This design was run with modified .lib files in place of the original ASAP7 PDK's. Gate delays, capacitances and power were changed (see the excerpt below), so these are not the results of the original ASAP7. The PDK's .lef, .gds and wire RC files are unchanged.

$ cat src/rtl/gcd_pkg.sv
// Shared definitions for the GCD engine: FSM state encoding, algorithm
// selector constants and the width helper for the common power-of-two
// shift count used by the binary algorithm.
package gcd_pkg;

    typedef enum logic [1:0] {
        ST_IDLE = 2'd0,
        ST_CALC = 2'd1,
        ST_DONE = 2'd2
    } gcd_state_e;

    localparam int MODE_SUB = 0;  // subtractive Euclid
    localparam int MODE_BIN = 1;  // binary Stein

    // Bits needed to hold a shift count in the range 0..width.
    function automatic int k_width(input int width);
        return $clog2(width + 1);
    endfunction

endpackage

$ cat src/rtl/gcd_step_unit.sv
// Combinational datapath for one GCD evaluation cycle.
// Ports:
//   i_a, i_b  current operands
//   i_k       common factor-of-two shift count (binary mode only)
//   o_a, o_b  operands after one step
//   o_k       shift count after one step
//   o_term    termination detected this cycle (no step taken)
//   o_result  final GCD, valid when o_term=1
module gcd_step_unit
    import gcd_pkg::*;
#(
    parameter int WIDTH = 16,
    parameter int MODE  = MODE_SUB,
    parameter int KW    = 5
) (
    input  logic [WIDTH-1:0] i_a,
    input  logic [WIDTH-1:0] i_b,
    input  logic [KW-1:0]    i_k,
    output logic [WIDTH-1:0] o_a,
    output logic [WIDTH-1:0] o_b,
    output logic [KW-1:0]    o_k,
    output logic             o_term,
    output logic [WIDTH-1:0] o_result
);

    // Termination checks in priority order, otherwise one algorithm step.
    always_comb begin
        o_a      = i_a;
        o_b      = i_b;
        o_k      = i_k;
        o_term   = 1'b0;
        o_result = '0;
        if (i_a == '0) begin
            o_term   = 1'b1;
            o_result = i_b << i_k;
        end else if (i_b == '0) begin
            o_term   = 1'b1;
            o_result = i_a << i_k;
        end else if (i_a == i_b) begin
            o_term   = 1'b1;
            o_result = i_a << i_k;
        end else if (MODE == MODE_BIN) begin
            // Shifting the true GCD back by k is exact: it never overflows WIDTH.
            if (!i_a[0] && !i_b[0]) begin
                o_a = i_a >> 1;
                o_b = i_b >> 1;
                o_k = i_k + KW'(1);
            end else if (!i_a[0]) begin
                o_a = i_a >> 1;
            end else if (!i_b[0]) begin
                o_b = i_b >> 1;
            end else if (i_a > i_b) begin
                o_a = i_a - i_b;
            end else begin
                o_b = i_b - i_a;
            end
        end else begin
            if (i_a > i_b) begin
                o_a = i_a - i_b;
            end else begin
                o_b = i_b - i_a;
            end
        end
    end

endmodule

$ cat src/rtl/gcd_engine.sv
// Iterative GCD engine with valid/ready handshake on both sides.
// Ports:
//   clk, rst            clock, synchronous active-high reset
//   in_valid/in_ready   operand handshake (a_in, b_in loaded in parallel)
//   out_valid/out_ready result handshake
//   gcd_out             GCD of the last completed job
//   iter_count          step cycles used by the current/last job (saturating)
module gcd_engine
    import gcd_pkg::*;
#(
    parameter int WIDTH = 16,
    parameter int MODE  = MODE_SUB,
    parameter int CNT_W = 16
) (
    input  logic             clk,
    input  logic             rst,
    input  logic             in_valid,
    output logic             in_ready,
    input  logic [WIDTH-1:0] a_in,
    input  logic [WIDTH-1:0] b_in,
    output logic             out_valid,
    input  logic             out_ready,
    output logic [WIDTH-1:0] gcd_out,
    output logic [CNT_W-1:0] iter_count
);

    localparam int KW = k_width(WIDTH);

    gcd_state_e         r_state;
    gcd_state_e         w_state_nxt;
    logic [WIDTH-1:0]   r_a;
    logic [WIDTH-1:0]   r_b;
    logic [KW-1:0]      r_k;
    logic [WIDTH-1:0]   r_gcd;
    logic [CNT_W-1:0]   r_iter;
    logic               r_in_ready;
    logic               r_out_valid;

    logic [WIDTH-1:0]   w_a_nxt;
    logic [WIDTH-1:0]   w_b_nxt;
    logic [KW-1:0]      w_k_nxt;
    logic               w_term;
    logic [WIDTH-1:0]   w_result;

    gcd_step_unit #(
        .WIDTH (WIDTH),
        .MODE  (MODE),
        .KW    (KW)
    ) u_step (
        .i_a      (r_a),
        .i_b      (r_b),
        .i_k      (r_k),
        .o_a      (w_a_nxt),
        .o_b      (w_b_nxt),
        .o_k      (w_k_nxt),
        .o_term   (w_term),
        .o_result (w_result)
    );

    // Next-state logic for the IDLE/CALC/DONE controller.
    always_comb begin
        w_state_nxt = r_state;
        case (r_state)
            ST_IDLE: begin
                if (in_valid) begin
                    w_state_nxt = ST_CALC;
                end else begin
                    w_state_nxt = ST_IDLE;
                end
            end
            ST_CALC: begin
                if (w_term) begin
                    w_state_nxt = ST_DONE;
                end else begin
                    w_state_nxt = ST_CALC;
                end
            end
            ST_DONE: begin
                if (out_ready) begin
                    w_state_nxt = ST_IDLE;
                end else begin
                    w_state_nxt = ST_DONE;
                end
            end
            default: w_state_nxt = ST_IDLE;
        endcase
    end

    // State register plus handshake flags registered from the next state.
    always_ff @(posedge clk) begin
        if (rst) begin
            r_state     <= ST_IDLE;
            r_in_ready  <= 1'b1;
            r_out_valid <= 1'b0;
        end else begin
            r_state     <= w_state_nxt;
            r_in_ready  <= (w_state_nxt == ST_IDLE);
            r_out_valid <= (w_state_nxt == ST_DONE);
        end
    end

    // Operand, shift-count, result and iteration-counter registers.
    always_ff @(posedge clk) begin
        if (rst) begin
            r_a    <= '0;
            r_b    <= '0;
            r_k    <= '0;
            r_gcd  <= '0;
            r_iter <= '0;
        end else begin
            case (r_state)
                ST_IDLE: begin
                    if (in_valid) begin
                        r_a    <= a_in;
                        r_b    <= b_in;
                        r_k    <= '0;
                        r_iter <= '0;
                    end
                end
                ST_CALC: begin
                    if (w_term) begin
                        // Terminating cycle publishes the result and is not counted.
                        r_gcd <= w_result;
                    end else begin
                        r_a <= w_a_nxt;
                        r_b <= w_b_nxt;
                        r_k <= w_k_nxt;
                        if (r_iter != {CNT_W{1'b1}}) begin
                            r_iter <= r_iter + CNT_W'(1);
                        end
                    end
                end
                default: begin
                    r_a <= r_a;
                end
            endcase
        end
    end

    assign in_ready   = r_in_ready;
    assign out_valid  = r_out_valid;
    assign gcd_out    = r_gcd;
    assign iter_count = r_iter;

endmodule
$ cat config.mk
export PLATFORM = asap7
export DESIGN_NAME = gcd_engine
export DESIGN_NICKNAME = d
export VERILOG_FILES = /design/src/rtl/gcd_pkg.sv /design/src/rtl/gcd_step_unit.sv /design/src/rtl/gcd_engine.sv
export SDC_FILE = /design/constraint.sdc
export NUM_CORES = 1
export LEC_CHECK = 0
export BC_NLDM_LIB_FILES = /design/modified/asap7sc7p5t_AO_RVT_FF_nldm_211120.lib /design/modified/asap7sc7p5t_INVBUF_RVT_FF_nldm_220122.lib /design/modified/asap7sc7p5t_OA_RVT_FF_nldm_211120.lib /design/modified/asap7sc7p5t_SIMPLE_RVT_FF_nldm_211120.lib /design/modified/asap7sc7p5t_SEQ_RVT_FF_nldm_220123.lib
export BUFFER_PORTS_ARGS = -buffer_cell BUFx2_ASAP7_75t_R
export CORE_MARGIN = 1
export CORE_UTILIZATION = 64
export CORNER = BC
export DETAILED_ROUTE_END_ITERATION = 8
export MAX_ROUTING_LAYER = M5
export PLACE_DENSITY = 0.88
export SYNTH_ARGS = -nofsm -noshare
export SYNTH_HDL_FRONTEND = slang
export SYNTH_SLANG_ARGS = --single-unit
$ cat constraint.sdc
# times in ps, capacitances in fF
create_clock -name clk -period 529 [get_ports clk]
set_input_delay 52.9 -clock clk [delete_from_list [all_inputs] [get_ports clk]]
set_output_delay 52.9 -clock clk [all_outputs]
set_load 2 [all_outputs]
$ cat asap7_excerpts/config.mk
# From asap7/config.mk (excerpt)
# A value set with ?= is a default, which the design's own settings replace.
export DONT_USE_CELLS          = *x1p*_ASAP7* *xp*_ASAP7*
export DONT_USE_CELLS          += SDF* ICG*
export MIN_ROUTING_LAYER       ?= M2
export MIN_CLK_ROUTING_LAYER   ?= M4
export MAX_ROUTING_LAYER       ?= M7
$ cat asap7_excerpts/tech.lef
# From asap7/lef/asap7_tech_1x_201209.lef (excerpt)
LAYER M2
  TYPE ROUTING ;
  DIRECTION HORIZONTAL ;
  WIDTH 0.018 ;
  PITCH 0.045 0.036 ;
END M2
LAYER M3
  TYPE ROUTING ;
  DIRECTION VERTICAL ;
  PITCH 0.036 ;
  WIDTH 0.018 ;
END M3
LAYER M4
  TYPE ROUTING ;
  DIRECTION HORIZONTAL ;
  PITCH 0.048 ;
  WIDTH 0.024 ;
END M4
LAYER M5
  TYPE ROUTING ;
  DIRECTION VERTICAL ;
  PITCH 0.048 ;
  WIDTH 0.024 ;
END M5
LAYER M6
  TYPE ROUTING ;
  DIRECTION HORIZONTAL ;
  PITCH 0.064 ;
  WIDTH 0.032 ;
END M6
LAYER M7
  TYPE ROUTING ;
  DIRECTION VERTICAL ;
  PITCH 0.064 ;
  WIDTH 0.032 ;
  TYPE ROUTING ;
  DIRECTION VERTICAL ;
END M7
# From asap7/lef/asap7sc7p5t_28_R_1x_220121a.lef (excerpt)
SITE asap7sc7p5t
  CLASS CORE ;
  SIZE 0.054 BY 0.270 ;
END asap7sc7p5t
$ cat asap7_excerpts/setRC.tcl
# From asap7/setRC.tcl (excerpt)
# kohm/um and fF/um, for estimates until the routed wires are extracted.
set_layer_rc -layer M2 -resistance 4.62311E-02 -capacitance 1.84542E-01
set_layer_rc -layer M3 -resistance 3.63251E-02 -capacitance 1.53955E-01
set_layer_rc -layer M4 -resistance 2.03083E-02 -capacitance 1.89434E-01
set_layer_rc -layer M5 -resistance 1.93005E-02 -capacitance 1.71593E-01
set_layer_rc -layer M6 -resistance 1.18619E-02 -capacitance 1.76146E-01
set_layer_rc -layer M7 -resistance 1.25311E-02 -capacitance 1.47030E-01
set_wire_rc -signal -resistance 3.23151E-02 -capacitance 1.73323E-01
set_wire_rc -clock -resistance 5.13971E-02 -capacitance 1.44549E-01
$ cat asap7_excerpts/modified/cells.lib
/* modified .lib: these are not the original PDK's values */
/* An excerpt, not the whole library; the values are the modified ones that the flow read. It holds,
   for a selection of cell families, the type with the most total area after synthesis of the first
   run. It also covers part of the worst setup path after synthesis of the first run. Some of that
   path's arcs have their delay table, with only the index points near the path's slews and loads.
   Of an arc's conditions, only those that set its delay on the path are kept. The other tables are
   samples, cut to their first index points. All files have the units and conditions of the first.
   Everything else is left out. */
/* /design/modified/asap7sc7p5t_AO_RVT_FF_nldm_211120.lib (modified) */
library (asap7sc7p5t_AO_RVT_FF_nldm_211120) {
  delay_model : table_lookup;
  capacitive_load_unit (1,ff);
  leakage_power_unit : "1pW";
  time_unit : "1ps";
  voltage_unit : "1V";
  input_threshold_pct_fall : 50;
  input_threshold_pct_rise : 50;
  nom_voltage : 0.77;
  output_threshold_pct_fall : 50;
  output_threshold_pct_rise : 50;
  slew_lower_threshold_pct_fall : 10;
  slew_lower_threshold_pct_rise : 10;
  slew_upper_threshold_pct_fall : 90;
  slew_upper_threshold_pct_rise : 90;
  lu_table_template (delay_template_7x7_x1) {
    variable_1 : input_net_transition;
    variable_2 : total_output_net_capacitance;
  }
  power_lut_template (power_template_7x7_x1) {
    variable_1 : input_transition_time;
    variable_2 : total_output_net_capacitance;
  }
  cell (AO21x1_ASAP7_75t_R) {
    area : 0.08748;
    leakage_power () {
      value : 200.937;
    }
    pin (Y) {
      direction : output;
      function : "(A1 * A2) + (B)";
      internal_power () {
        related_pin : "B";
        when : "(!A1 * !A2)";
        rise_power (power_template_7x7_x1) {
          index_1 ("5, 10");
          index_2 ("0.72, 1.44, 2.88");
          values ( \
            "0.11958, 0.125206, 0.130085", \
            "0.113839, 0.118468, 0.123517" \
          );
        }
      }
    }
    pin (A1) {
      direction : input;
      capacitance : 0.713009;
    }
    pin (A2) {
      direction : input;
      capacitance : 0.729299;
    }
    pin (B) {
      direction : input;
      capacitance : 0.729632;
    }
  }
  cell (AO21x2_ASAP7_75t_R) {
    area : 0.10206;
    pin (Y) {
      direction : output;
      function : "(A1 * A2) + (B)";
      timing () {
        related_pin : "A1";
        timing_sense : positive_unate;
        timing_type : combinational;
        cell_fall (delay_template_7x7_x1) {
          index_1 ("5, 10, 20");
          index_2 ("2.88, 5.76");
          values ( \
            "18.957, 22.8581", \
            "20.2865, 24.2079", \
            "23.2712, 27.1767" \
          );
        }
      }
    }
    pin (A1) {
      direction : input;
      capacitance : 0.71258;
    }
    pin (A2) {
      direction : input;
      capacitance : 0.730892;
    }
    pin (B) {
      direction : input;
      capacitance : 0.731183;
    }
  }
}
/* /design/modified/asap7sc7p5t_INVBUF_RVT_FF_nldm_220122.lib (modified) */
library (asap7sc7p5t_INVBUF_RVT_FF_nldm_211120) {
  lu_table_template (delay_template_7x7_x1) {
    variable_1 : input_net_transition;
    variable_2 : total_output_net_capacitance;
  }
  cell (BUFx2_ASAP7_75t_R) {
    area : 0.0729;
    leakage_power () {
      value : 195.702;
    }
    pin (Y) {
      direction : output;
      function : "A";
    }
    pin (A) {
      direction : input;
      capacitance : 0.68091;
    }
  }
  cell (BUFx6f_ASAP7_75t_R) {
    area : 0.1458;
    pin (Y) {
      direction : output;
      function : "A";
      timing () {
        related_pin : "A";
        timing_sense : positive_unate;
        timing_type : combinational;
        cell_fall (delay_template_7x7_x1) {
          index_1 ("5, 10");
          index_2 ("2.88, 5.76, 11.52");
          values ( \
            "11.079, 12.6283, 15.232", \
            "12.6968, 14.2349, 16.8577" \
          );
        }
      }
    }
    pin (A) {
      direction : input;
      capacitance : 1.57313;
    }
  }
  cell (INVx1_ASAP7_75t_R) {
    area : 0.04374;
    leakage_power () {
      value : 82.519;
    }
    pin (Y) {
      direction : output;
      function : "!A";
      timing () {
        related_pin : "A";
        timing_sense : negative_unate;
        timing_type : combinational;
        cell_rise (delay_template_7x7_x1) {
          index_1 ("10, 20, 40");
          index_2 ("2.88, 5.76");
          values ( \
            "7.93057, 12.7183", \
            "10.1268, 14.9171", \
            "13.5076, 19.2834" \
          );
        }
      }
    }
    pin (A) {
      direction : input;
      capacitance : 0.74525;
    }
  }
}
/* /design/modified/asap7sc7p5t_OA_RVT_FF_nldm_211120.lib (modified) */
library (asap7sc7p5t_OA_RVT_FF_nldm_211120) {
  lu_table_template (delay_template_7x7_x1) {
    variable_1 : input_net_transition;
    variable_2 : total_output_net_capacitance;
  }
  cell (OA211x2_ASAP7_75t_R) {
    area : 0.11664;
    leakage_power () {
      value : 228.53;
    }
    pin (Y) {
      direction : output;
      function : "(A1 * B * C) + (A2 * B * C)";
      timing () {
        related_pin : "A1";
        timing_sense : positive_unate;
        timing_type : combinational;
        cell_fall (delay_template_7x7_x1) {
          index_1 ("5, 10");
          index_2 ("1.44, 2.88");
          values ( \
            "15.1941, 17.0873", \
            "15.8998, 17.8022" \
          );
        }
      }
    }
    pin (A1) {
      direction : input;
      capacitance : 0.579048;
    }
    pin (A2) {
      direction : input;
      capacitance : 0.610348;
    }
    pin (B) {
      direction : input;
      capacitance : 0.467608;
    }
    pin (C) {
      direction : input;
      capacitance : 0.478569;
    }
  }
}
/* /design/modified/asap7sc7p5t_SIMPLE_RVT_FF_nldm_211120.lib (modified) */
library (asap7sc7p5t_SIMPLE_RVT_FF_nldm_250407) {
  lu_table_template (delay_template_7x7) {
    variable_1 : input_net_transition;
    variable_2 : total_output_net_capacitance;
  }
  power_lut_template (power_template_7x7) {
    variable_1 : input_transition_time;
    variable_2 : total_output_net_capacitance;
  }
  cell (AND2x2_ASAP7_75t_R) {
    area : 0.08748;
    cell_leakage_power : 137.084;
    leakage_power () {
      value : 137.084;
    }
    pin (Y) {
      direction : output;
      function : "(A * B)";
      timing () {
        related_pin : "B";
        timing_sense : positive_unate;
        timing_type : combinational;
        cell_rise (delay_template_7x7) {
          index_1 ("10, 20");
          index_2 ("1.44, 2.88, 5.76");
          values ( \
            "16.1675, 18.693, 23.0678", \
            "18.8607, 21.3849, 25.7805" \
          );
        }
      }
    }
    pin (A) {
      direction : input;
      capacitance : 0.695598;
    }
    pin (B) {
      direction : input;
      capacitance : 0.709724;
    }
  }
  cell (MAJx2_ASAP7_75t_R) {
    area : 0.13122;
    cell_leakage_power : 230.346;
    leakage_power () {
      value : 230.346;
    }
    pin (Y) {
      direction : output;
      function : "(A * B) + (A * C) + (B * C)";
      timing () {
        related_pin : "C";
        timing_sense : positive_unate;
        timing_type : combinational;
        when : "(!A * B)";
        cell_fall (delay_template_7x7) {
          index_1 ("10, 20");
          index_2 ("1.44, 2.88");
          values ( \
            "11.6663, 13.0903", \
            "13.0341, 14.455" \
          );
        }
      }
    }
    pin (A) {
      direction : input;
      capacitance : 0.580878;
    }
    pin (B) {
      direction : input;
      capacitance : 1.10062;
    }
    pin (C) {
      direction : input;
      capacitance : 0.947813;
    }
  }
  cell (NAND2x1_ASAP7_75t_R) {
    area : 0.08748;
    cell_leakage_power : 116.836;
    leakage_power () {
      value : 116.836;
    }
    pin (Y) {
      direction : output;
      function : "(!A) + (!B)";
      timing () {
        related_pin : "A";
        timing_sense : negative_unate;
        timing_type : combinational;
        cell_rise (delay_template_7x7) {
          index_1 ("5, 10, 20, 40");
          index_2 ("0.72, 1.44, 2.88");
          values ( \
            "4.34277, 5.46403, 7.64361", \
            "5.26063, 6.38859, 8.58301", \
            "6.88481, 8.2269, 10.5078", \
            "9.2358, 10.9607, 13.9326" \
          );
        }
      }
    }
    pin (A) {
      direction : input;
      capacitance : 0.981872;
    }
    pin (B) {
      direction : input;
      capacitance : 0.9833;
    }
  }
  cell (NOR2x1_ASAP7_75t_R) {
    area : 0.08748;
    cell_leakage_power : 92.6633;
    leakage_power () {
      value : 92.6633;
    }
    pin (Y) {
      direction : output;
      function : "(!A * !B)";
      timing () {
        related_pin : "A";
        timing_sense : negative_unate;
        timing_type : combinational;
        cell_rise (delay_template_7x7) {
          index_1 ("5, 10, 20");
          index_2 ("0.72, 1.44, 2.88");
          values ( \
            "4.39324, 5.61638, 8.0087", \
            "5.18236, 6.44454, 8.84883", \
            "6.199, 7.70387, 10.3754" \
          );
        }
      }
    }
    pin (A) {
      direction : input;
      capacitance : 1.12212;
    }
    pin (B) {
      direction : input;
      capacitance : 1.13732;
    }
  }
  cell (OR3x1_ASAP7_75t_R) {
    area : 0.08748;
    cell_leakage_power : 96.1048;
    leakage_power () {
      value : 96.1048;
    }
    pin (Y) {
      direction : output;
      function : "(A) + (B) + (C)";
      timing () {
        related_pin : "A";
        timing_sense : positive_unate;
        timing_type : combinational;
        cell_rise (delay_template_7x7) {
          index_1 ("5, 10");
          index_2 ("0.72, 1.44, 2.88");
          values ( \
            "6.39074, 7.7223, 10.2181", \
            "7.29101, 8.62426, 11.1249" \
          );
        }
      }
    }
    pin (A) {
      direction : input;
      capacitance : 0.660232;
    }
    pin (B) {
      direction : input;
      capacitance : 0.619319;
    }
    pin (C) {
      direction : input;
      capacitance : 0.652731;
    }
  }
  cell (XNOR2x2_ASAP7_75t_R) {
    area : 0.16038;
    cell_leakage_power : 233.091;
    leakage_power () {
      value : 233.091;
    }
    pin (Y) {
      direction : output;
      function : "(A * B) + (!A * !B)";
      timing () {
        related_pin : "A";
        timing_sense : non_unate;
        timing_type : combinational;
        cell_rise (delay_template_7x7) {
          index_1 ("5, 10, 20");
          index_2 ("1.44, 2.88, 5.76");
          values ( \
            "18.8691, 20.9325, 24.6369", \
            "19.9205, 21.9888, 25.6895", \
            "21.7607, 23.8263, 27.5366" \
          );
        }
      }
      internal_power () {
        related_pin : "B";
        rise_power (power_template_7x7) {
          index_1 ("5, 10");
          index_2 ("1.44, 2.88, 5.76");
          values ( \
            "1.2172, 1.23641, 1.25271", \
            "1.20557, 1.22363, 1.24093" \
          );
        }
      }
    }
    pin (A) {
      direction : input;
      capacitance : 1.32033;
    }
    pin (B) {
      direction : input;
      capacitance : 1.23749;
    }
  }
}
/* /design/modified/asap7sc7p5t_SEQ_RVT_FF_nldm_220123.lib (modified) */
library (asap7sc7p5t_SEQ_RVT_FF_nldm_220123) {
  lu_table_template (delay_template_7x7) {
    variable_1 : input_net_transition;
    variable_2 : total_output_net_capacitance;
  }
  power_lut_template (passive_power_template_7x1) {
    variable_1 : input_transition_time;
  }
  cell (DFFHQNx1_ASAP7_75t_R) {
    area : 0.2916;
    leakage_power () {
      value : 183.852;
    }
    pin (QN) {
      direction : output;
      function : "IQN";
      timing () {
        related_pin : "CLK";
        timing_sense : non_unate;
        timing_type : rising_edge;
        cell_fall (delay_template_7x7) {
          index_1 ("5, 10");
          index_2 ("0.72, 1.44");
          values ( \
            "21.9103, 24.3365", \
            "22.9473, 25.3756" \
          );
        }
      }
    }
    pin (CLK) {
      direction : input;
      capacitance : 0.51157;
      internal_power () {
        when : "(!D * !QN)";
        fall_power (passive_power_template_7x1) {
          index_1 ("5, 10, 20");
          values ( \
            "0.59125, 0.586477, 0.58223" \
          );
        }
      }
    }
    pin (D) {
      direction : input;
      capacitance : 0.608923;
    }
    ff (IQN,IQNN) {
      clocked_on : "CLK";
      next_state : "!D";
    }
  }
}
The following results are with the modified .lib, not the original.
* The excerpt's cells in the synthesized netlist of the first run
** Instances and area
- DFFHQNx1 :: number 67, area 19.537 sq um
- XNOR2x2 :: number 32, area 5.132 sq um
- AO21x1 :: number 56, area 4.899 sq um
- OA211x2 :: number 40, area 4.666 sq um
- NAND2x1 :: number 53, area 4.636 sq um
- AND2x2 :: number 36, area 3.149 sq um
- INVx1 :: number 71, area 3.106 sq um
- OR3x1 :: number 32, area 2.799 sq um
- BUFx2 :: number 35, area 2.552 sq um
- NOR2x1 :: number 22, area 1.925 sq um
- MAJx2 :: number 14, area 1.837 sq um
- BUFx6f :: number 4, area 0.583 sq um
- AO21x2 :: number 1, area 0.102 sq um
- other types (24) :: number 197, area 24.247 sq um
- total :: number 660, area 79.169 sq um

* Worst setup path after synthesis of the first run, arc by arc
Ideal clock, no wire load.
** Launch
- Path type :: register to register
- Launch clock arrival :: 0.0 ps
** Arc by arc
- DFFHQNx1 :: pins CLK to QN, edge in and out rise to fall, input slew 0.0 ps, fanout 1, load 0.68 fF, arc delay 20.7 ps
- BUFx2 :: pins A to Y, edge in and out fall to fall, input slew 8.6 ps, fanout 8, load 7.43 fF, arc delay 21.5 ps
- INVx1 :: pins A to Y, edge in and out fall to rise, input slew 20.2 ps, fanout 4, load 4.25 fF, arc delay 12.5 ps
- AND2x2 :: pins B to Y, edge in and out rise to rise, input slew 18.2 ps, fanout 1, load 1.45 fF, arc delay 18.4 ps
- FAx1 :: pins CI to CON, edge in and out rise to fall, input slew 8.8 ps, fanout 2, load 2.27 fF, arc delay 10.4 ps
- MAJx2 :: pins C to Y, edge in and out fall to fall, input slew 18.9 ps, fanout 1, load 0.69 fF, arc delay 12.1 ps
- OA21x2 :: pins A2 to Y, edge in and out fall to fall, input slew 3.9 ps, fanout 3, load 3.29 fF, arc delay 13.4 ps
- AO21x2 :: pins A1 to Y, edge in and out fall to fall, input slew 8.6 ps, fanout 4, load 4.19 fF, arc delay 21.7 ps
- AND3x1 :: pins B to Y, edge in and out fall to fall, input slew 14.0 ps, fanout 1, load 0.58 fF, arc delay 13.3 ps
- OA211x2 :: pins A1 to Y, edge in and out fall to fall, input slew 5.6 ps, fanout 1, load 1.57 fF, arc delay 15.4 ps
- BUFx6f :: pins A to Y, edge in and out fall to fall, input slew 7.9 ps, fanout 7, load 5.65 fF, arc delay 13.5 ps
- OA21x2 :: pins A1 to Y, edge in and out fall to fall, input slew 7.8 ps, fanout 1, load 1.57 fF, arc delay 12.1 ps
- BUFx6f :: pins A to Y, edge in and out fall to fall, input slew 5.8 ps, fanout 9, load 7.24 fF, arc delay 13.5 ps
- BUFx6f :: pins A to Y, edge in and out fall to fall, input slew 9.1 ps, fanout 10, load 8.42 fF, arc delay 15.1 ps
- NAND2x1 :: pins A to Y, edge in and out fall to rise, input slew 10.0 ps, fanout 1, load 0.47 fF, arc delay 4.9 ps
- OA211x2 :: pins B to Y, edge in and out rise to rise, input slew 5.0 ps, fanout 1, load 0.61 fF, arc delay 12.5 ps
** End of the path
- Arrival :: 231.1 ps
- Data required time :: 518.9 ps
- Setup slack :: 287.8 ps

The following results are with the modified .lib, not the original.
==> impl_metrics.json, run 1 <==
{
  "grt_pass1_wl_mm": 2.74,
  "root_buffer": "BUFx4",
  "rows": 40,
  "syn_avg_cell_area_um2": 0.120,
  "finalSetupTns_ps": 0,
  "maxSlewViolCount": 0,
  "clock-skew-final_ps": 3.61,
  "ys_seq_area_share_pct": 24.7,
  "ctsHoldBuffers": 0,
  "multi_input_area_um2": 52.5,
  "clock_latency_ps": 46,
  "route.m3.wl_um": 817,
  "ys_async_sr_fraction_pct": 0,
  "r2r-start": "r_a[0]",
  "power.density_nw_per_um2": 22400,
  "synthMostInstantiatedCell": "INVx1",
  "holdWs_ps": 25.4,
  "rrSetupSlack_ps": 235,
  "hold_path_end": "r_state[1]",
  "synth_nets": 698,
  "syn_area_um2": 79.2,
  "finalCriticalPeriod_ps": 294,
  "cts_max_path_buffers": 2,
  "rr_worst_depth": 9,
  "whs_path_depth": 3,
  "areaGrowthSynthToFinish_pct": 6.54,
  "tightest_slew_ps": 248,
  "cts_buffers": 9,
  "port_buffers": 69,
  "wl_m4_um": 213,
  "status": "finished, final reports clean",
  "startpoint_type": "flip-flop",
  "die_y_um": 13.1,
  "rsz0062_at_grt": "false",
  "fin_ws_ps": 235,
  "path_class": "flip-flop to flip-flop",
  "cts_setup_buffers": 0,
  "ctsResizeCount": 0,
  "drc_errors": 0,
  "viasPerCell": 7.92,
  "core_area_um2": 120,
  "h-tree-depth": 3,
  "hpwl_mm": 1.26,
  "initial_core_util_pct": 66.2,
  "postPlaceCellArea_um2": 82.5,
  "ys_warn_count": 1,
  "regArea_um2": 19.5,
  "fmax_mhz": 3400,
  "final_util_pct": 70.5,
  "final_layout_size_suffix_gt1_share_pct": 38.8,
  "path_max_fanout": 31,
  "fin_nets": 729,
  "finalHoldViolations": 0,
  "power_mw": 1.89,
  "worstPathRequired_ps": 570,
  "yosys.area.top_type": "DFFHQNx1",
  "synth_top_area_share_pct": 24.7,
  "grt_max_degree": 54,
  "post-place-cells": 760,
  "synth_area_leaders": "DFFHQNx1 (25%), XNOR2x2 (6.5%), AO21x1 (6.2%)",
  "numClockSinks": 67,
  "ant_nets": 0,
  "design.portCount": 70,
  "n_antenna_cell": 0,
  "reg2reg_to": "iter_count[4]",
  "relSlewSlack_pct": 22.4,
  "avgRoutedWirePerCell_um": 2.20,
  "instances_no_fill": 776,
  "fillers": 613,
  "finalCritPeriodShare_pct": 55.6,
  "synth-main-ff-cell": "DFFHQNx1",
  "routed_wl_mm": 1.71,
  "grt_pass1_vias": 5516,
  "fp.dieW_um": 13.1,
  "setup_viol": 0,
  "firstDrtPassIters": 6,
  "num_vias": 6145,
  "arrival_ps": 335,
  "drt_iter0_drc": 179,
  "hp-start": "out_ready",
  "crit_path_end_kind": "flip-flop",
  "clk_pin_slew_ps": 17,
  "m2_length_um": 631,
  "die_area_um2": 172,
  "design_area_um2": 84.3,
  "ys_seq_elements": 67,
  "synth_cell_types": 37,
  "syn_inst": 660,
  "gp_congestion": 0.618,
  "hp-class": "primary input to flip-flop",
  "pre_cts_ws_ps": 233,
  "cts_tree": "done",
  "grt_usage_pct": 15.5,
  "gr-total-overflow": 0,
  "ir_worst_vdd_mv": 9.55,
  "synth_top_cells_by_count": "INVx1 (71), DFFHQNx1 (67), AO21x1 (56), NAND2x1 (53), OA211x2 (40)",
  "p_leak_nw": 94.2,
  "maxCapViolations": 0
}
[per-layer routing]
| metal | vias up | track usage, % | share of wire [%] |
|---|---|---|---|
| M3 | 531 | 23.5 | 48 |
| M6 | 0 | - | 0 |
| M4 | 53 | 1.47 | 12 |
| M7 | - | - | 0 |
| M1 | 2341 | - | - |
| M2 | 3220 | 29.5 | 37 |
| M5 | 0 | 3.26 | 2.7 |
[worst max-delay path, cell delays in order, from the launching register on]
cell	delay [ps]
DFFHQNx1	43
AND4x1	28
AND5x1	32
NAND2x1	29
AO31x2	49
OA211x2	36
OA21x2	21
NAND2x1	23
OR4x1	15
AOI21x1	6
[sequential cells by signal, indices dropped and copies added, names as in the netlist]
register	cells
iter_count	16
r_a	16
r_state	2
in_ready	1
gcd_out	16
r_b	16
[layout by cell type, fill, tap and decap left out, types with 5 or more instances in the layout]
cell | netlist | routed
INVx1 | 71 | 71
BUFx2 | 35 | 69
DFFHQNx1 | 67 | 67
AO21x1 | 56 | 56
NAND2x1 | 53 | 53
OA211x2 | 40 | 40
AND2x2 | 36 | 36
XNOR2x2 | 32 | 32
OR3x1 | 32 | 32
OA21x2 | 28 | 28
AOI21x1 | 23 | 23
NOR2x1 | 22 | 22
XOR2x2 | 18 | 18
AND3x1 | 16 | 16
MAJx2 | 14 | 14
OAI21x1 | 13 | 13
OR4x1 | 13 | 13
OR2x2 | 10 | 10
OAI22x1 | 10 | 10
AND4x1 | 9 | 9
AOI211x1 | 9 | 9
BUFx4 | 0 | 9
AO22x1 | 8 | 8
AO221x1 | 5 | 5
[where the power goes]
group | switching (mW) | leakage, nW | internal (mW)
registers | 0.137 | 13.3 | 0.231
logic | 0.632 | 77.6 | 0.746
clock network | 0.0789 | 3.34 | 0.0668
[cell type report]
class | count | share of cell area (%)
clock buffers | 12 | 1.78
clock inverters | 4 | 0.380
inverters | 71 | 3.68
repair buffers | 69 | 5.96
well taps | 80 | 2.77
multi-input cells | 473 | 62.3
flip-flops and latches | 67 | 23.2
[logic make-up (layout without fill, tap and decap cells)]
family / count (synthesis) / in the layout / synth area share, %
compound gates: 206 / 206 / 30.0
xor+xnor: 52 / 52 / 10.6
fa+ha+maj: 16 / 16 / 2.84
buf+inv: 120 / 156 / 8.99
flops: 67 / 67 / 24.7
simple gates: 199 / 199 / 22.9
[worst max path at each step]
stage	end	start	cells after the start	slack (ps)
after CTS	iter_count[14]	r_a[0]	9	234
final	iter_count[4]	r_a[0]	9	235
after global routing	r_b[7]	r_a[0]	8	223
after global placement	iter_count[14]	r_a[0]	9	239
after floorplan	r_a[6]	r_b[0]	15	288
after detailed placement	iter_count[14]	r_a[0]	9	233
No activity file was read; power rests on OpenSTA's default activity.
==> run 2: changes to the inputs <==
CORE_UTILIZATION = 60   (was 64)
PLACE_DENSITY = 0.83   (was 0.88)
clock period = 285 ps   (was 529 ps; I/O delays follow)
The following results are with the modified .lib, not the original.
==> run 2 against run 1 <==
  * Clock-buffer cell count grew 1
  * Die area grew 5.6%
  * Clock power grew 92%
  * Critical endpoint is now r_b[7]
  * Combinational power grew 87%
  * Worst hold slack lost 21 ps
  * Global-route usage grew 0.20 points
==> impl_metrics.json, run 2 (same netlist as run 1, synthesis figures left out) <==
{
  "clock-skew-final_ps": 3.15,
  "hp-class": "primary input to flip-flop",
  "firstDrtPassIters": 3,
  "rrSetupSlack_ps": 24,
  "worstPathRequired_ps": 322,
  "design.portCount": 70,
  "die_area_um2": 182,
  "drt_iter0_drc": 150,
  "port_buffers": 69,
  "gr-total-overflow": 0,
  "ant_nets": 0,
  "drc_errors": 0,
  "finalHoldViolations": 0,
  "path_class": "flip-flop to flip-flop",
  "regArea_um2": 19.5,
  "root_buffer": "BUFx4",
  "instances_no_fill": 788,
  "routed_wl_mm": 1.79,
  "crit_path_end_kind": "flip-flop",
  "fmax_mhz": 3840,
  "grt_pass1_vias": 5674,
  "core_area_um2": 130,
  "ctsResizeCount": 0,
  "ir_worst_vdd_mv": 13.4,
  "viasPerCell": 7.91,
  "startpoint_type": "flip-flop",
  "maxCapViolations": 0,
  "finalCritPeriodShare_pct": 91.5,
  "finalCriticalPeriod_ps": 261,
  "num_vias": 6234,
  "hpwl_mm": 1.31,
  "rsz0062_at_grt": "false",
  "fillers": 692,
  "tightest_slew_ps": 125,
  "final_cell_mix": "INVx1 (71), BUFx2 (71), DFFHQNx1 (67)",
  "fp.dieW_um": 13.5,
  "grt_usage_pct": 15.7,
  "finalSetupTns_ps": 0,
  "avgRoutedWirePerCell_um": 2.27,
  "gp_congestion": 0.650,
  "cts_buffers": 9,
  "die_y_um": 13.5,
  "clk_pin_slew_ps": 18,
  "numClockSinks": 67,
  "cts_max_path_buffers": 2,
  "clock_latency_ps": 47,
  "cts_tree": "done",
  "status": "finished, final reports clean",
  "maxSlewViolCount": 0,
  "rows": 42,
  "grt_pass1_wl_mm": 2.80,
  "grt_max_degree": 38,
  "power.density_nw_per_um2": 41500,
  "path_max_fanout": 16,
  "h-tree-depth": 3,
  "initial_core_util_pct": 61.0,
  "holdWs_ps": 4.10,
  "arrival_ps": 297,
  "relSlewSlack_pct": 60.8,
  "multi_input_area_um2": 52.5,
  "p_leak_nw": 96.0,
  "n_antenna_cell": 0,
  "post-place-cells": 771,
  "setup_viol": 0,
  "areaGrowthSynthToFinish_pct": 7.64,
  "final_layout_size_suffix_gt1_share_pct": 39.5,
  "fin_nets": 737
}
==> run 2: power by group <==
| part | switching, mW | leakage [nW] | internal [mW] | total [mW] |
|---|---|---|---|---|
| combinational | 1.20 | 79.2 | 1.38 | 2.58 |
| clock | 0.147 | 3.52 | 0.133 | 0.280 |
| sequential | 0.249 | 13.3 | 0.429 | 0.679 |
| total | 1.60 | 96.0 | 1.94 | 3.54 |
==> run 2: layout make-up <==
| class | instances | share of cell area (%) |
|---|---|---|
| multi-input combinational | 473 | 61.6 |
| sequential | 67 | 22.9 |
| timing repair buffer | 77 | 6.71 |
| inverter | 71 | 3.64 |
| tap | 84 | 2.87 |
| clock buffer | 13 | 1.95 |
| clock inverter | 3 | 0.274 |
==> run 2: path summary, 6_finish.rpt <==
kind         depth (start not counted)          end        start
max reg2reg                         11       r_b[7]       r_b[0]
max                                 11       r_b[7]       r_b[0]
min reg2reg                          1  gcd_out[15]  gcd_out[15]
min                                  3       r_a[5]      a_in[5]
==> run 2: critical path, cell delays in order (launching register included) <==
cell and delay (ps):
DFFHQNx1 43, INVx1 16, AND2x2 19, FAx1 14
MAJx2 11, OA21x2 13, AO21x2 20, AND3x1 20
OA211x2 20, NOR2x1 30, OA211x2 31, AOI211x1 9
==> run 2: routing by layer <==
layer  up-vias  wire, µm  global-route usage [%]
M7           -         0                       -
M4          56       196                    2.54
M6           0         0                       -
M2        3355       636                    27.0
M3         467       905                    25.5
M1        2356         -                       -
M5           0        48                    3.23
==> run 2: metrics by stage <==
| step | util (%) | worst slack (ps) | total power [mW] | area, µm² |
|---|---|---|---|---|
| after floorplan | - | 43.8 | 3.06 | 79.2 |
| after global placement | 64.1 | 38.6 | 3.20 | 83.3 |
| after detailed placement | 64.1 | 35.0 | 3.22 | 83.3 |
| after CTS | 65.6 | 29.5 | 3.51 | 85.2 |
| after global routing | 65.6 | 20.2 | 3.63 | 85.2 |
| final | 65.6 | 24.3 | 3.54 | 85.2 |
==> run 2: timing repair <==
action | 4_1_cts | 5_1_grt
setup endpoints to repair | 0 | 0
setup buffers | 0 | 0
hold buffers | 1 | 0
endpoints found under the hold margin | 1 | 0
==> run 3: changes to the inputs <==
RECOVER_POWER = 50   (was not set)
REMOVE_ABC_BUFFERS = 1   (was not set)
The following results are with the modified .lib, not the original.
==> run 3 against run 2 <==
  * Worst hold slack about the same
  * Clock skew down 0.31 ps
  * Flip-flop and latch count unchanged
  * Via count down 0.29%
  * Final cell count down 0.25%
  * Combinational power about the same
  * Sequential power about the same
  * Setup slack worse by 0.33 ps
  * Total power down 1.1%
  * First-iteration DRC count up 22%
  * Largest cell class unchanged
  * Highest routed layer unchanged
==> impl_metrics.json, run 3 (same netlist as run 1, synthesis figures left out) <==
{
  "hp-class": "primary input to flip-flop",
  "design.portCount": 70,
  "postPlaceCellArea_um2": 83.2,
  "clk_pin_slew_ps": 16,
  "cts_setup_buffers": 0,
  "hpwl_mm": 1.27,
  "routed_wl_mm": 1.75,
  "setup_viol": 0,
  "worstPathRequired_ps": 322,
  "fin_nets": 736,
  "num_vias": 6216,
  "core_area_um2": 130,
  "avgRoutedWirePerCell_um": 2.23,
  "arrival_ps": 298,
  "grt_max_degree": 38,
  "instances_no_fill": 786,
  "relSlewSlack_pct": 57.3,
  "fp.dieW_um": 13.5,
  "rrSetupSlack_ps": 24,
  "p_leak_nw": 95.1,
  "gr-total-overflow": 0,
  "die_y_um": 13.5,
  "worstSetupEndpoint": "r_b[7]",
  "firstDrtPassIters": 5,
  "design_area_um2": 84.9,
  "crit_path_end_kind": "flip-flop",
  "r2r-start": "r_b[0]",
  "final_layout_size_suffix_gt1_share_pct": 39.3,
  "power_mw": 3.50,
  "power.density_nw_per_um2": 41300,
  "port_buffers": 69,
  "rows": 42,
  "tightest_slew_ps": 137,
  "drc_errors": 0,
  "die_area_um2": 182,
  "pre_cts_ws_ps": 33.4,
  "clock-skew-final_ps": 2.83,
  "status": "finished, final reports clean",
  "clock_latency_ps": 46,
  "h-tree-depth": 3,
  "finalCritPeriodShare_pct": 91.6,
  "cts_max_path_buffers": 2,
  "finalCriticalPeriod_ps": 261,
  "finalHoldViolations": 0,
  "reg2reg_to": "r_b[7]",
  "cts_tree": "done",
  "fmax_mhz": 3830,
  "maxCapViolations": 0,
  "n_antenna_cell": 0,
  "areaGrowthSynthToFinish_pct": 7.22,
  "path_max_fanout": 16,
  "rsz0062_at_grt": "false",
  "maxSlewViolCount": 0,
  "rr_worst_depth": 11,
  "final_cell_mix": "INVx1 (71), BUFx2 (71), DFFHQNx1 (67)",
  "viasPerCell": 7.91,
  "startpoint_type": "flip-flop",
  "wl_m4_um": 206,
  "ant_nets": 0,
  "grt_usage_pct": 15.6,
  "root_buffer": "BUFx4",
  "cts_buffers": 9,
  "startpoint": "r_b[0]",
  "ir_worst_vdd_mv": 10.2,
  "post-place-cells": 770,
  "m2_length_um": 623,
  "finalSetupTns_ps": 0,
  "initial_core_util_pct": 61.0,
  "route.m3.wl_um": 875,
  "numClockSinks": 67,
  "holdWs_ps": 4.15,
  "final_util_pct": 65.4,
  "gp_congestion": 0.723,
  "path_class": "flip-flop to flip-flop",
  "grt_pass1_wl_mm": 2.77,
  "grt_pass1_vias": 5577,
  "drt_iter0_drc": 183,
  "fin_ws_ps": 23.9
}
-- run 3: changes by cell type in the layout (fill, tap and decap cells not counted), sizes merged --
cell  delta
BUF      -2
-- run 3: routing by layer --
metal  up-vias  part of all wire, %  track usage, %
M1        2352                    -               -
M2        3357                   36            27.1
M3         453                   50            25.1
M4          54                   12            2.74
M5           0                  2.7            3.14
M6           0                    0               -
M7           -                    0               -
-- run 3: timing repair --
item | CTS | global route
gates resized for setup | 0 | 0
endpoints found under the setup margin | 0 | 0
hold buffers | 1 | 0
hold endpoints to repair | 1 | 0
-- run 3: power by group --
part           internal, mW  switching, mW
Sequential            0.429          0.248
Clock                 0.114          0.139
Combinational          1.38           1.19
Total                  1.92           1.58
-- run 3: layout make-up --
| cell class | instances | area [µm²] |
|---|---|---|
| Sequential cell | 67 | 19.5 |
| Fill cell | 679 | 44.9 |
| Multi-Input combinational cell | 473 | 52.5 |
| Clock inverter | 3 | 0.248 |
| Clock buffer | 12 | 1.41 |
| Tap cell | 84 | 2.45 |
| Inverter | 71 | 3.11 |
| Timing Repair Buffer | 76 | 5.61 |
-- run 3: critical path, stage by stage, from the launching register on --
cell      delay, ps
DFFHQNx1         42
INVx1            15
AND2x2           20
FAx1             13
MAJx2            11
OA21x2           13
AO21x2           20
AND3x1           20
OA211x2          20
NOR2x1           30
OA211x2          31
AOI211x1         10
-- run 3: how the worst min path moves through the flow --
stage                      from  cells after the start  slack (ps)        endpoint
floorplan                   rst                      1          26  iter_count[10]
global placement    gcd_out[14]                      1          30     gcd_out[14]
detailed placement  gcd_out[14]                      1          31     gcd_out[14]
CTS                     a_in[5]                      3           3          r_a[5]
global route            a_in[5]                      3           1          r_a[5]
finish                  a_in[5]                      3           4          r_a[5]
